$ cat config.mk
export PLATFORM = asap7
export DESIGN_NAME = load_scheduler
export DESIGN_NICKNAME = d
export VERILOG_FILES = /design/src/rtl/counter_pkg.sv /design/src/rtl/sync_fifo.sv /design/src/rtl/load_scheduler.sv
export SDC_FILE = /design/constraint.sdc
export NUM_CORES = 1
export LEC_CHECK = 0
export BUFFER_PORTS_ARGS = -buffer_cell BUFx2_ASAP7_75t_R
export CORE_MARGIN = 3
export CORE_UTILIZATION = 55
export CORNER = TC
export CTS_BUF_LIST = BUFx8_ASAP7_75t_R
export DETAILED_ROUTE_END_ITERATION = 8
export GPL_TIMING_DRIVEN = 0
export PLACE_DENSITY = 0.73
export SLEW_MARGIN = 30
export SYNTH_ARGS = -nofsm -noshare
export SYNTH_HDL_FRONTEND = slang
export SYNTH_SLANG_ARGS = --single-unit
$ cat constraint.sdc
# times in ps, capacitances in fF
create_clock -name clk -period 980 [get_ports clk]
set_clock_uncertainty 20 [all_clocks]
set_input_delay 49 -clock clk [delete_from_list [all_inputs] [get_ports clk]]
set_output_delay 49 -clock clk [all_outputs]
set_load 5 [all_outputs]
$ cat src/rtl/counter_pkg.sv
// Shared types for the reload scheduler:
// FSM states and the queued {match, value} entry.
package counter_pkg;

  localparam int MAX_W = 32;

  typedef enum logic [1:0] {
    S_IDLE  = 2'd0,
    S_ARMED = 2'd1,
    S_FIRE  = 2'd2
  } state_e;

  typedef struct packed {
    logic [MAX_W-1:0] match;
    logic [MAX_W-1:0] value;
  } entry_t;

  function automatic logic hit(
    input entry_t           e,
    input logic [MAX_W-1:0] c
  );
    return e.match == c;
  endfunction

endpackage

$ cat src/rtl/sync_fifo.sv
// Small synchronous FIFO holding packed reload entries.
// Pushes while full are dropped; clr_i empties it.
module sync_fifo #(
  parameter int DW    = 16,
  parameter int DEPTH = 4
) (
  input  logic                     clk,
  input  logic                     rst,
  input  logic                     clr_i,
  input  logic                     push_i,
  input  logic                     pop_i,
  input  logic [DW-1:0]            data_i,
  output logic [DW-1:0]            data_o,
  output logic                     full_o,
  output logic                     empty_o,
  output logic [$clog2(DEPTH):0]   count_o
);

  localparam int AW = $clog2(DEPTH);

  logic [DW-1:0] mem_q [DEPTH];
  logic [AW-1:0] wr_q, rd_q;
  logic [AW:0]   cnt_q;
  logic          do_push, do_pop;

  assign full_o  = (cnt_q == (AW+1)'(DEPTH));
  assign empty_o = (cnt_q == '0);
  assign count_o = cnt_q;
  assign data_o  = mem_q[rd_q];

  assign do_push = push_i & ~full_o & ~clr_i;
  assign do_pop  = pop_i & ~empty_o & ~clr_i;

  always_ff @(posedge clk) begin
    if (do_push) mem_q[wr_q] <= data_i;
  end

  always_ff @(posedge clk) begin
    if (rst || clr_i) begin
      wr_q  <= '0;
      rd_q  <= '0;
      cnt_q <= '0;
    end else begin
      if (do_push) wr_q <= wr_q + 1'b1;
      if (do_pop)  rd_q <= rd_q + 1'b1;
      unique case ({do_push, do_pop})
        2'b10:   cnt_q <= cnt_q + 1'b1;
        2'b01:   cnt_q <= cnt_q - 1'b1;
        default: cnt_q <= cnt_q;
      endcase
    end
  end

endmodule

$ cat src/rtl/load_scheduler.sv
// Queues {match, value} reload requests and strobes
// load for one cycle when the counter hits the head.
module load_scheduler #(
  parameter int WIDTH = 8,
  parameter int DEPTH = 4
) (
  input  logic                   clk,
  input  logic                   rst,
  input  logic                   flush,
  input  logic                   req_valid,
  output logic                   req_ready,
  input  logic [WIDTH-1:0]       req_match,
  input  logic [WIDTH-1:0]       req_value,
  input  logic [WIDTH-1:0]       cnt,
  output logic                   load,
  output logic [WIDTH-1:0]       data_load,
  output logic [$clog2(DEPTH):0] pending,
  output logic                   busy
);

  import counter_pkg::*;

  localparam int PW = $clog2(DEPTH) + 1;

  state_e           state_q;
  logic             load_q;
  logic [WIDTH-1:0] data_q;

  logic             push, pop, full, empty;
  logic [PW-1:0]    count;
  logic [2*WIDTH-1:0] head_raw;
  entry_t           head_e;

  assign push = req_valid & ~full & ~flush;
  assign pop  = (state_q == S_FIRE);

  sync_fifo #(
    .DW    (2*WIDTH),
    .DEPTH (DEPTH)
  ) u_fifo (
    .clk     (clk),
    .rst     (rst),
    .clr_i   (flush),
    .push_i  (push),
    .pop_i   (pop),
    .data_i  ({req_match, req_value}),
    .data_o  (head_raw),
    .full_o  (full),
    .empty_o (empty),
    .count_o (count)
  );

  assign head_e.match = MAX_W'(head_raw[2*WIDTH-1:WIDTH]);
  assign head_e.value = MAX_W'(head_raw[WIDTH-1:0]);

  // Remaining entries after the pop, counting a same-edge push.
  always_ff @(posedge clk) begin
    if (rst) begin
      state_q <= S_IDLE;
      load_q  <= 1'b0;
      data_q  <= '0;
    end else if (flush) begin
      state_q <= S_IDLE;
      load_q  <= 1'b0;
    end else begin
      unique case (state_q)
        S_IDLE: begin
          if (!empty) state_q <= S_ARMED;
        end
        S_ARMED: begin
          if (hit(head_e, MAX_W'(cnt))) begin
            state_q <= S_FIRE;
            load_q  <= 1'b1;
            data_q  <= WIDTH'(head_e.value);
          end
        end
        S_FIRE: begin
          load_q  <= 1'b0;
          state_q <= (count > PW'(1) || push)
                     ? S_ARMED : S_IDLE;
        end
        default: begin
          state_q <= S_IDLE;
          load_q  <= 1'b0;
        end
      endcase
    end
  end

  assign load      = load_q;
  assign data_load = data_q;
  assign pending   = count;
  assign busy      = (count != '0);
  assign req_ready = ~full;

endmodule

* Word level (Yosys, flattened, before mapping)
Memory sizes are Yosys's and may differ from the RTL's. A register that Yosys moved wholly into a read port is not among the register bits.
Index checks and enable logic that the tools add are counted.
** Storage, ports and cells
- Bits in writable memories :: 64
- Memories kept :: 1
- Word-level logic and storage cells :: 51
- Register bits :: 18
- Output and inout port bits :: 14
- Bits of input ports :: 28
** Cells by class
- Add/sub/neg operators :: 4
- Muxes and demuxes :: 11
- Equal/unequal tests :: 8
- Reduce and logical (&&, ||, !) cells :: 10
- Order comparisons :: 1
- Bitwise logic cells :: 10
** Memories
- u_fifo.mem_q :: words 4, bits a word 16, read ports 1, clocked after Yosys merged registers in 1, write ports 1, line sync_fifo.sv:21 : logic [DW-1:0] mem_q [DEPTH];
** Operator list (number)
- $eq 8x8->1 :: 1
- $mux 2 :: 4
- $and 1x1->1 :: 6
- $pmux 2 s3 :: 1
- $pmux 3 s2 :: 1
- $add 2x1->2 const B :: 2
- $eq 2x1->1 const B :: 2
- $eq 2x2->1 const B :: 2
- $mux 1 :: 4
- $ne 2x2->1 const B :: 2
- $not 1->1 :: 4
- $reduce_and 2->1 :: 2
- $add 3x1->3 const B :: 1
- $eq 3x3->1 const B :: 1
- $gt 3x1->1 const B :: 1
- $logic_not 3->1 :: 1
- $reduce_and 3->1 :: 1
- $reduce_bool 3->1 :: 1
- $sub 3x1->3 const B :: 1
- $logic_not 2->1 :: 1
- $logic_or 1x1->1 :: 2
- $pmux 1 s2 :: 1
- $reduce_bool 2->1 :: 1
- $reduce_or 2->1 :: 1

* Depth between registers and ports, before layout
Gate-level depths: netlist of run 1.
- Word-level depth :: 8
- Depth in mapped cells :: 9
- Depth with buffers taken out :: 6

* Hierarchy
From an unflattened synthesis of run 1, not the netlist that was laid out.
** Second synthesis, totals
- Cells, all modules :: 462
- Area, all modules :: 58.495 µm²
** By module, submodules not included
- sync_fifo :: instances 1, area each 49.485 µm², cells an instance 392, sequential area each 21.287 µm²
- load_scheduler :: instances 1, area each 9.010 µm², cells an instance 70, sequential area each 3.208 µm²

* Worst setup path after synthesis of run 1
OpenSTA, ideal clock, no wires.
- Path kind :: register to register
- Start :: register with a tool-made name
- End :: register data_q[0], in the netlist data_load[0]
- Library setup time :: 18.9 ps
- Path slack :: 650.8 ps
- Period minus slack after synthesis :: 329.2 ps
- Arrival :: 290.3 ps
- Stages on the path, launching flop included :: 8
- Data required time :: 941.1 ps
- Buffers on the path :: 1
- Cell sequence :: DFFHQNx1 > INVx1 > BUFx3 > OA211x2 > OA21x2 > AOI211x1 > AND5x2 > OA221x2
** RTL lines
- end signal: assignment :: line load_scheduler.sv:74 : data_q <= WIDTH'(head_e.value);
- end: declaration :: line load_scheduler.sv:27 : logic [WIDTH-1:0] data_q;

==> impl_metrics.tcl, run 1 <==
set metrics [dict create \
    synth.most_common_cell "DFFHQNx1" \
    dpl_worst_slack_ps 604 \
    grt.total_usage_pct 5.34 \
    postCtsSetupBuffers 0 \
    drive_gt1_share_pct 32.0 \
    drtAntennaViolNets 0 \
    setup_violations 0 \
    grt_pass1_vias 3599 \
    finalHoldViolCount 0 \
    hold_depth 2 \
    dp_cells 560 \
    die_y_um 16.3 \
    fmax_ghz 2.64 \
    ios 42 \
    start_util_pct 56.9 \
    htreeDepth 3 \
    async_reset_ff_share_pct 0 \
    clk_pin_slew_worst_paths_ps 17 \
    fin_tns_setup_ps 0 \
    path_class "reg2reg" \
    netlist.area_leader.share_pct 42.0 \
    fp-row-count 37 \
    syn_area_um2 58.3 \
    avgSynthCellArea_um2 0.131 \
    dp_hpwl_um 851 \
    required_ps 1009 \
    netlist-cell-type-count 30 \
    drtIter0Drc 59 \
    end_kind "flop" \
    r2r_setup_slack_ps 602 \
    cts_tree "built" \
    clock_latency_ps 55 \
    maxCapViolations 0 \
    synth.area.top_cells "DFFHQNx1 42%, NOR2x1 9.8%, AO21x1 9.6%, OA211x2 6.8%, NAND2x1 5.0%" \
    postCtsResizedCells 0 \
    finalWirelength_um 1180 \
    period_minus_slack_ps 378 \
    hold-path-endpoint "u_fifo.mem_q[2][4]" \
    synthFlopType "DFFHQNx1" \
    drcViolationCount 0 \
    period_share_pct 38.6 \
    hold_buffers 9 \
    finalMaxSlewViolations 0 \
    final_cells 589 \
    fp.dieW_um 16.3 \
    ys_seq_area_share_pct 42.0 \
    vias 4016 \
    ir_worst_vdd_uv 1330 \
    clk_path_buf_depth 2 \
    synth_largest_area_cell "DFFHQNx1" \
    tightestPinTransition_ps 75.1 \
    grt-ovfl-total 0 \
    via_per_inst 6.82 \
    syn-num-nets 473 \
    num-nets-final 538 \
    cts_root_buf "BUFx8" \
    wl_per_cell_um 2.01 \
    grt_max_degree 14 \
    coreArea_um2 102 \
    grt_pass1_wl_um 1780 \
    min_from "req_value[4]" \
    rsz0062_at_grt "false" \
    numCtsBuffers 9 \
    cp.arrival_ps 407 \
    p_leak_uw 0.0592 \
    syn_to_final_growth_pct 14.5 \
    synth_common_cells "84 x DFFHQNx1, 65 x NOR2x1, 64 x AO21x1" \
    power.density_nw_per_um2 3760 \
    first_pass_iters 2 \
    worst-path-max-fanout 10 \
    clock_sinks 84 \
    critPathLaunchType "flop" \
    timing.final.ws_setup_ps 602 \
    hold_class "in2reg" \
    gp_congestion 0.548 \
    outcome "finished clean" \
    postSynthRegisterBits 84 \
    syn_inst 445 \
    dieArea_um2 265 \
    yosysWarnings 1 \
    port_buffers 41 \
    r2r-end "data_load[2]" \
    reg2reg_depth 8 \
    n_antenna_cell 0 \
    slew_headroom_pct 76.5 \
]
[cell families (layout without fill, tap and decap cells)]
family          after synthesis  in the layout  share of synthesized area, %
compound gates              129            129                          25.3
flops                        84             84                          42.0
simple gates                142            142                          22.4
xor+xnor                      6              6                          1.65
buf+inv                      84            154                          8.56
[stage by stage]
step / util (%) / hold WS, ps / total power, µW / cell area, µm²
global placement: 61.9 / 46.1 / 174 / 63.4
detailed placement: 61.9 / 46.4 / 175 / 63.4
floorplan: - / 33.7 / 169 / 58.3
CTS: 64.8 / 0.0613 / 251 / 66.5
finish: 65.1 / 1.12 / 251 / 66.7
global route: 65.1 / 0.455 / 258 / 66.7
[registers in the layout, indices dropped and copies added, names as in the netlist, named ones only]
register,count
data_load,8
u_fifo.wr_q,2
u_fifo.rd_q,2
u_fifo.count_o,3
state_q,2
load,1
u_fifo.mem_q,64
[area by class of cell]
cell class	instances	area [µm²]
plain buffers	26	2.45
clock buffers	12	2.10
clock inverters	4	0.277
fillers	562	35.8
inverters	58	2.54
multi-input cells	277	28.8
flip-flops and latches	84	24.5
well taps	74	2.16
repair buffers	54	3.94
[how the worst max path moves through the flow]
stage | startpoint | to | slack (ps)
after floorplan | flop | data_load[0] | 651
after global placement | flop | data_load[2] | 603
after detailed placement | flop | data_load[2] | 604
after CTS | flop | data_load[2] | 604
after global routing | flop | data_load[2] | 593
final | flop | data_load[2] | 602
[cell usage in the layout, fill, tap and decap left out, types with 8 or more instances in the layout]
cell type,Yosys,final
AND2x2,8,8
NAND2x1,33,33
BUFx2,20,74
OA221x2,8,8
AND3x1,8,8
NOR2x1,65,65
BUFx8,0,12
AO21x1,64,64
INVx1,58,59
OR3x1,15,15
OA211x2,34,34
DFFHQNx1,84,84
[layer usage]
layer / routed length, µm / track usage (%) / vias up
M1: - / - / 1619
M2: 494 / 12.5 / 2127
M3: 495 / 8.90 / 220
M4: 113 / 1.89 / 50
M5: 78 / 3.06 / 0
M6: 0 / 0 / 0
M7: 0 / 0 / -
[power by group]
| group | total [µW] | leakage, µW | switching [µW] | internal, µW |
|---|---|---|---|---|
| clock network | 78.5 | 0.00315 | 35.7 | 42.9 |
| logic | 42.9 | 0.0374 | 17.6 | 25.3 |
| registers | 130 | 0.0186 | 9.41 | 120 |
| total | 251 | 0.0592 | 62.7 | 188 |
[critical path, cell delays in order, from the launching register on]
cell,delay (ps)
DFFHQNx1,78
INVx1,37
BUFx3,36
OA211x2,44
OA21x2,28
AO211x2,26
OR4x1,42
BUFx6f,25
OA221x2,33
Power figures use the tool's default switching activity.
==> inputs of run 2 (changes only) <==
--- a/config.mk
+++ b/config.mk
@@ -12,7 +12,7 @@
 export CTS_BUF_LIST = BUFx8_ASAP7_75t_R
 export DETAILED_ROUTE_END_ITERATION = 8
 export GPL_TIMING_DRIVEN = 0
-export PLACE_DENSITY = 0.73
+export PLACE_DENSITY = 0.76
 export SLEW_MARGIN = 30
 export SYNTH_ARGS = -nofsm -noshare
 export SYNTH_HDL_FRONTEND = slang
==> constraint.sdc (replaced) <==
# times in ps, capacitances in fF
create_clock -name clk -period 330 [get_ports clk]
set_clock_uncertainty 20 [all_clocks]
set_input_delay 16.5 -clock clk [delete_from_list [all_inputs] [get_ports clk]]
set_output_delay 16.5 -clock clk [all_outputs]
set_load 5 [all_outputs]
==> run 2 against run 1 <==
  * The run now ends with setup timing unresolved
  * Register-to-register slack got worse by 620 ps
  * Utilization rose by 2.1 points
  * Sequential cell count did not move
  * Count of clock-buffer cells in the layout fell by 1
  * Worst setup slack got worse by 620 ps
  * Final cell count rose by 4.4%
  * Sequential power rose to 3.0 times the previous value
  * Highest routed layer unchanged
==> impl_metrics.tcl, run 2 (synthesized netlist as in run 1, its figures left out) <==
set metrics [dict create \
    cts_root_buf "BUFx8" \
    syn_to_final_growth_pct 18.2 \
    fp.dieW_um 16.3 \
    fmax_ghz 2.90 \
    coreArea_um2 102 \
    critPathLaunchType "flop" \
    numCtsBuffers 9 \
    crit_buf_inv 3 \
    port_buffers 41 \
    clock_sinks 84 \
    cp_top_family "compound AO/OA/AOI/OAI gates" \
    finalWirelength_um 1220 \
    clock_latency_ps 54 \
    cts_tree "built" \
    setup_violations 8 \
    via_per_inst 6.70 \
    tightestPinTransition_ps 76.5 \
    cp.arrival_ps 374 \
    grt_max_degree 14 \
    drcViolationCount 0 \
    final_common_cell "BUFx2" \
    failed_checks "setup timing" \
    wl_per_cell_um 1.98 \
    regMostFlops "u_fifo.mem_q" \
    final_cells 615 \
    required_ps 360 \
    fin_tns_setup_ps -109 \
    grt.total_usage_pct 5.52 \
    r2r_setup_slack_ps -14 \
    min_from "req_match[0]" \
    slew_headroom_pct 76.1 \
    grt_pass1_vias 3786 \
    worst-path-max-fanout 10 \
    final_core_util_pct 67.2 \
    reg2reg_depth 9 \
    ios 42 \
    final_cell_mix "86 x BUFx2, 83 x DFFHQNx1, 65 x NOR2x1" \
    hold-path-endpoint "u_fifo.mem_q[1][8]" \
    outcome "finished with violations" \
    crit_chain "BUFx12 -> BUFx12f -> NAND2x2 -> OA211x2 -> OR3x1 -> AO211x2 -> OR4x1 -> BUFx6f -> OA221x2" \
    period_minus_slack_ps 344 \
    drtAntennaViolNets 0 \
    rsz0062_at_grt "true" \
    finalMaxSlewViolations 0 \
    drtIter0Drc 79 \
    num-nets-final 564 \
    start_util_pct 56.9 \
    p_total_uw 742 \
    clk_path_buf_depth 2 \
    dpl_worst_slack_ps -46.0 \
    clk_pin_slew_worst_paths_ps 17 \
    hold_class "in2reg" \
    dp_cells 560 \
    end_kind "flop" \
    r2r-end "data_load[2]" \
    fp-row-count 37 \
    power.density_nw_per_um2 10800 \
    vias 4119 \
    period_share_pct 104 \
    grt-ovfl-total 0 \
    dieArea_um2 265 \
    slowest_stage "DFFHQNx1" \
    ir_worst_vdd_uv 4730 \
    maxCapViolations 0 \
    hold_depth 4 \
    htreeDepth 3 \
    dp_hpwl_um 855 \
    finalHoldViolCount 0 \
    gp_congestion 0.548 \
    n_antenna_cell 0 \
    grt_pass1_wl_um 1890 \
    drive_gt1_share_pct 35.5 \
    worst_path_largest_cell_delay_ps 55 \
    largest_register_ffs 64 \
    first_pass_iters 3 \
    die_y_um 16.3 \
    path_class "reg2reg" \
    timing.final.ws_setup_ps -14.3 \
    p_leak_uw 0.0625 \
]
## run 2: per-stage QoR
stage	hold WS [ps]	instance area (µm²)
CTS	0.903	68.5
detailed placement	25.2	63.4
global route	1.09	68.9
floorplan	1.16	58.3
finish	1.87	68.9
global placement	24.3	63.4
## run 2: worst reg2reg max path: stages, from the launching register on
cell and delay [ps]:
DFFHQNx1 55, BUFx12 30, BUFx12f 27, NAND2x2 9, OA211x2 38, OR3x1 35
AO211x2 28, OR4x1 38, BUFx6f 26, OA221x2 34
## run 2: worst max path at each step
stage / to / cells past startpoint
final: data_load[2] / 9
after floorplan: data_load[0] / 7
after detailed placement: data_load[2] / 7
after CTS: data_load[2] / 9
after global placement: data_load[2] / 7
after global routing: data_load[2] / 9
## run 2: layout make-up
cell class	instances	area [µm²]
clock buffer	11	1.92
fill	556	33.6
sequential	84	24.5
buffer	26	2.65
multi-input combinational	277	28.8
inverter	58	2.57
tap	74	2.16
timing repair buffer	80	5.95
clock inverter	5	0.335
## run 2: timing repair
action                     CTS  global route
hold buffers                35             0
setup endpoints to repair   25            44
hold endpoints to repair    74             0
setup buffers                2             2
gates resized for setup      9             8
pin swaps                    0             3
## run 2: power breakdown
group | switching (µW) | internal (µW) | leakage, µW
logic | 54.3 | 78.7 | 0.0408
registers | 28.2 | 357 | 0.0187
clock network | 106 | 118 | 0.00296
total | 188 | 554 | 0.0625
## run 2: metal layers
layer / wire length, µm / GRT usage [%] / up-vias
M7: 0 / 0 / -
M6: 0 / 0 / 0
M5: 64 / 2.67 / 0
M4: 119 / 1.28 / 35
M3: 555 / 10.5 / 216
M2: 477 / 12.4 / 2197
M1: - / - / 1671
